===== config.mk =====
export PLATFORM = asap7
export DESIGN_NAME = demux4_rr_dispatcher
export DESIGN_NICKNAME = d
export VERILOG_FILES = /design/src/rtl/demux4_rr_dispatcher.sv
export SDC_FILE = /design/constraint.sdc
export NUM_CORES = 1
export LEC_CHECK = 0
export BUFFER_PORTS_ARGS = -buffer_cell BUFx3_ASAP7_75t_R
export CAP_MARGIN = 25
export CORE_ASPECT_RATIO = 0.7
export CORE_MARGIN = 1
export CORE_UTILIZATION = 48
export CORNER = BC
export DETAILED_ROUTE_END_ITERATION = 7
export PLACE_DENSITY = 0.77
export SLEW_MARGIN = 20
export SYNTH_ARGS = -nofsm -noshare
export SYNTH_HDL_FRONTEND = slang
export SYNTH_SLANG_ARGS = --single-unit

===== constraint.sdc =====
# times in ps, capacitances in fF
create_clock -name clk -period 210 [get_ports clk]
set_clock_uncertainty 15 [all_clocks]
set_input_delay 52.5 -clock clk [delete_from_list [all_inputs] [get_ports clk]]
set_output_delay 52.5 -clock clk [all_outputs]
set_load 5 [all_outputs]

===== src/rtl/demux4_rr_dispatcher.sv =====
// demux4_rr_dispatcher: accepts a word stream on a valid/ready input and
// dispatches each word to one of four output channels. The channel is
// either taken from a round-robin pointer or given explicitly with the word.
// One word is held in an output register until its channel accepts it.
// Round-robin words stalled for TIMEOUT cycles move on to the next channel.

module demux4_rr_dispatcher #(
  parameter int DATA_W  = 8,
  parameter int TIMEOUT = 16,
  parameter int CNT_W   = 8
) (
  input  logic              clk,
  input  logic              rst_n,
  input  logic [DATA_W-1:0] in_data,
  input  logic              in_valid,
  output logic              in_ready,
  input  logic              in_addr_en,
  input  logic [1:0]        in_dest,
  output logic [DATA_W-1:0] out_data,
  output logic [3:0]        out_valid,
  input  logic [3:0]        out_ready,
  output logic [1:0]        sel,
  output logic              busy,
  output logic [CNT_W-1:0]  resteer_cnt
);

  // Stall counter only has to reach TIMEOUT-1; keep at least one bit.
  localparam int TCNT_W = (TIMEOUT > 1) ? $clog2(TIMEOUT) : 1;
  localparam logic [TCNT_W-1:0] TCNT_LAST = TCNT_W'((TIMEOUT > 0) ? TIMEOUT - 1 : 0);
  localparam bit RESTEER_EN = (TIMEOUT != 0);

  typedef enum logic {
    IDLE = 1'b0,
    HOLD = 1'b1
  } state_t;

  state_t              state_q, state_d;
  logic [DATA_W-1:0]   data_q, data_d;
  logic [1:0]          sel_q, sel_d;
  logic [1:0]          ptr_q, ptr_d;
  logic [TCNT_W-1:0]   tcnt_q, tcnt_d;
  logic                rr_word_q, rr_word_d;
  logic [CNT_W-1:0]    rs_cnt_q, rs_cnt_d;

  logic holding;
  logic deliver;
  logic accept;
  logic timeout_hit;

  // Handshake terms. Accepting in the same cycle as a delivery gives
  // back-to-back transfers without a bubble; in_ready is forced low in reset.
  assign holding     = (state_q == HOLD);
  assign deliver     = holding & out_ready[sel_q];
  assign in_ready    = rst_n & (~holding | deliver);
  assign accept      = in_valid & in_ready;
  // Only round-robin words re-steer, and a delivery in the timeout cycle wins.
  assign timeout_hit = RESTEER_EN & holding & rr_word_q & ~deliver & (tcnt_q == TCNT_LAST);

  // Output decode: one-hot valid for the addressed channel while a word is held.
  always_comb begin
    out_valid = 4'b0000;
    if (holding) out_valid = 4'b0001 << sel_q;
  end

  assign out_data    = data_q;
  assign sel         = sel_q;
  assign busy        = holding;
  assign resteer_cnt = rs_cnt_q;

  // Next-state logic: load on accept, release on deliver, count or re-steer on stall.
  always_comb begin
    // NOTE: every signal gets its hold value first so no path through the
    // branches below leaves it unassigned, which would infer a latch.
    state_d   = state_q;
    data_d    = data_q;
    sel_d     = sel_q;
    ptr_d     = ptr_q;
    tcnt_d    = tcnt_q;
    rr_word_d = rr_word_q;
    rs_cnt_d  = rs_cnt_q;

    if (accept) begin
      state_d   = HOLD;
      data_d    = in_data;
      tcnt_d    = '0;
      rr_word_d = ~in_addr_en;
      if (in_addr_en) begin
        sel_d = in_dest;
      end else begin
        sel_d = ptr_q;
        ptr_d = ptr_q + 2'd1;
      end
    end else if (deliver) begin
      state_d = IDLE;
    end else if (timeout_hit) begin
      sel_d  = sel_q + 2'd1;
      tcnt_d = '0;
      if (rs_cnt_q != '1) rs_cnt_d = rs_cnt_q + 1'b1;
    end else if (holding) begin
      // Addressed words may wait forever; stop at all-ones rather than wrap.
      if (tcnt_q != '1) tcnt_d = tcnt_q + 1'b1;
    end
  end

  // State register with asynchronous reset; a held word is simply dropped.
  always_ff @(posedge clk or negedge rst_n) begin
    if (!rst_n) begin
      state_q   <= IDLE;
      // NOTE: the data register is reset too so out_data reads 0 after reset,
      // not whatever was left over from before.
      data_q    <= '0;
      sel_q     <= 2'd0;
      ptr_q     <= 2'd0;
      tcnt_q    <= '0;
      rr_word_q <= 1'b0;
      rs_cnt_q  <= '0;
    end else begin
      // NOTE: non-blocking assignments so every register samples the values
      // computed from the previous cycle, independent of statement order.
      state_q   <= state_d;
      data_q    <= data_d;
      sel_q     <= sel_d;
      ptr_q     <= ptr_d;
      tcnt_q    <= tcnt_d;
      rr_word_q <= rr_word_d;
      rs_cnt_q  <= rs_cnt_d;
    end
  end

endmodule


==> results.toml <==
[detailed_routing]
drt_pass1_iterations = 3
drc = 0
wirelength_um = 423
vias_per_cell = 5.80
via_count = 1601
ant_nets = 0
dr.first_iter.drc_count = 24
avgRoutedWirePerCell_um = 1.53

[sta]
finalHoldViolations = 0
max_freq_ghz = 4.16
drv_slew = 0
worst_hold_slack_ps = 5.28
finalSetupViolations = 26
fin_crit_ps = 241
relSlewSlack = 0.885
fin_crit_sh = 1.15
fin_tns_setup_ps = -298
tightestPinTransition_ps = 36.9
fin_ws_ps = -30.6
rsz0062_at_grt = "yes"

[placed_design]
placed_cell_area_um2 = 28.2
dp_cells = 267
hpwl_um = 333
gp_congestion = 0.522
dp_slack_ps = -7.64
port_buffers = 41

[critical_path]
cp-start-kind = "register"
worst_ep_arrival_time_ps = 173
worstPathMaxFanout = 5
required_ps = 143
path_class = "reg2out"
crit_path_end_kind = "output port"

[die]
die_y_um = 7.47
dieArea_um2 = 73.2
fp.dieW_um = 9.81
top_level_ports = 42
initial_core_util = 0.514
placementRows = 19
design.core.area_um2 = 39.9

[grt]
grt_pass1_wl_um = 693
use_m4 = 0.0285
grtUsagem2 = 0.155
busiest_layer = "M2"
grt_pass1_vias = 1544
grt_max_degree = 16
gr-total-overflow = 0
track_usage = 0.0720
use_m3 = 0.141

[logic_synthesis]
synth_area_um2 = 20.5
avgSynthCellArea_um2 = 0.142
synth_top_cell_area_share = 0.481
ys_async_sr_fraction = 1.00
synth.distinct_cells = 28
ys.flop_type = "DFFASRHQNx1"
synth_seq_cells = 26
yosys_warnings = 1
syn_inst = 144
yosysTopAreaCell = "DFFASRHQNx1"
synth_seq_area_share = 0.481
ys_top_cells_by_area = "DFFASRHQNx1, AND2x2, INVx1, AO21x1, XNOR2x2"

[status]
outcome = "finished with violations"
violations = "setup timing"

[clock_tree]
clkSlewWorstSetupHoldPaths_ps = 30
cts_sinks = 26
root_buffer = "BUFx2"
cts_max_path_buffers = 2
h-tree-depth = 1
insertion_delay_ps = 37
cts_buffers = 3
cts_tree = "built"

[pwr]
p_sw_mw = 0.359
pwr-share-seq = 0.306
p_sw_frac = 0.394
power.total_mw = 0.911
ir_worst_vdd_mv = 9.39
pwr-share-clk = 0.080
p_int_mw = 0.552
powerDensity_mw_per_mm2 = 30200
power_frac_comb = 0.614
leakagePower_nw = 19.2

[final_layout]
diodes = 0
layout_common_cells = "BUFx3, DFFASRHQNx1, TIEHIx1"
fin_area_um2 = 30.2
layout.nets = 258
drive_gt1_frac = 0.483
layout_commonest_cell = "BUFx3"
area_growth_pct = 47.4
final_util = 0.757
final-instance-count-excl-fill = 276

[worst_hold_path]
hp-class = "in2async"

[job]
drv_cap = 0
-- cells by family (layout without fill, tap and decap cells) --
kind of cell	Yosys count	in the layout	synth area share
simple gates	53	53	0.243
buf+inv	32	101	0.0875
flops	26	26	0.481
compound gates	24	24	0.122
xor+xnor	8	8	0.0641
other cells	1	26	0.00214
-- synthesized netlist by cell type, types with 3 or more instances --
cell / number
INVx1: 25
DFFASRHQNx1: 26
NAND2x1: 8
OR2x2: 3
OA211x2: 3
AO21x1: 10
AND2x2: 14
OR3x1: 4
OR5x1: 4
XNOR2x2: 5
AOI21x1: 3
AND3x1: 5
OAI21x1: 3
BUFx6f: 3
NOR2x1: 8
-- registers in the layout, summed over array words and instances, names as in the netlist --
register and cells:
resteer_cnt 8, rr_word_q 1, sel 2, out_data 8, tcnt_q 4, ptr_q 2, busy 1
-- worst max-delay path, stage by stage, from the launching register on --
cell	delay (ps)
DFFASRHQNx1	53
BUFx6f	20
OA21x2	19
AOI22x1	12
AND2x2	18
BUFx6f	14
-- path summary, 6_finish.rpt --
check	cells past startpoint	slack [ps]	to	from
hold reg to reg	2	31	resteer_cnt[4]	resteer_cnt[4]
hold / removal	2	5	resteer_cnt[7]	rst_n
setup reg to reg	9	-19	resteer_cnt[4]	sel[0]
setup / recovery	5	-31	in_ready	sel[0]
max in group asynchronous	2	156	ptr_q[0]	rst_n
min in group clk	3	15	busy	in_valid
-- layer usage --
metal  wire (um)  share of wire  vias to the layer above
M2           147           0.35                      846
M1             -              -                      620
M7             0              0                        -
M5            28          0.066                        0
M3           206           0.49                      103
M6             0              0                        0
M4            40          0.095                       32
-- power by group through the flow --
stage	Clock (mW)	Sequential, mW	Combinational [mW]
after floorplan	0	0.295	0.317
after global placement	0	0.283	0.477
after detailed placement	0	0.284	0.484
after CTS	0.0743	0.279	0.545
after global routing	0.0794	0.282	0.577
final	0.0728	0.279	0.559
-- what timing repair did --
action,4_1_cts,5_1_grt
setup buffers,4,2
pin swaps,16,6
endpoints found under the setup margin,19,29
hold buffers,0,0
gates resized for setup,27,5
-- cell type report --
class | instances | area [um^2]
fill | 211 | 9.70
timing repair buffer | 71 | 6.91
clock buffer | 3 | 0.219
tie | 26 | 1.14
multi-input combinational | 85 | 9.72
sequential | 26 | 9.86
tap | 38 | 1.11
inverter | 27 | 1.24
No activity file was read; power rests on OpenSTA's default activity.
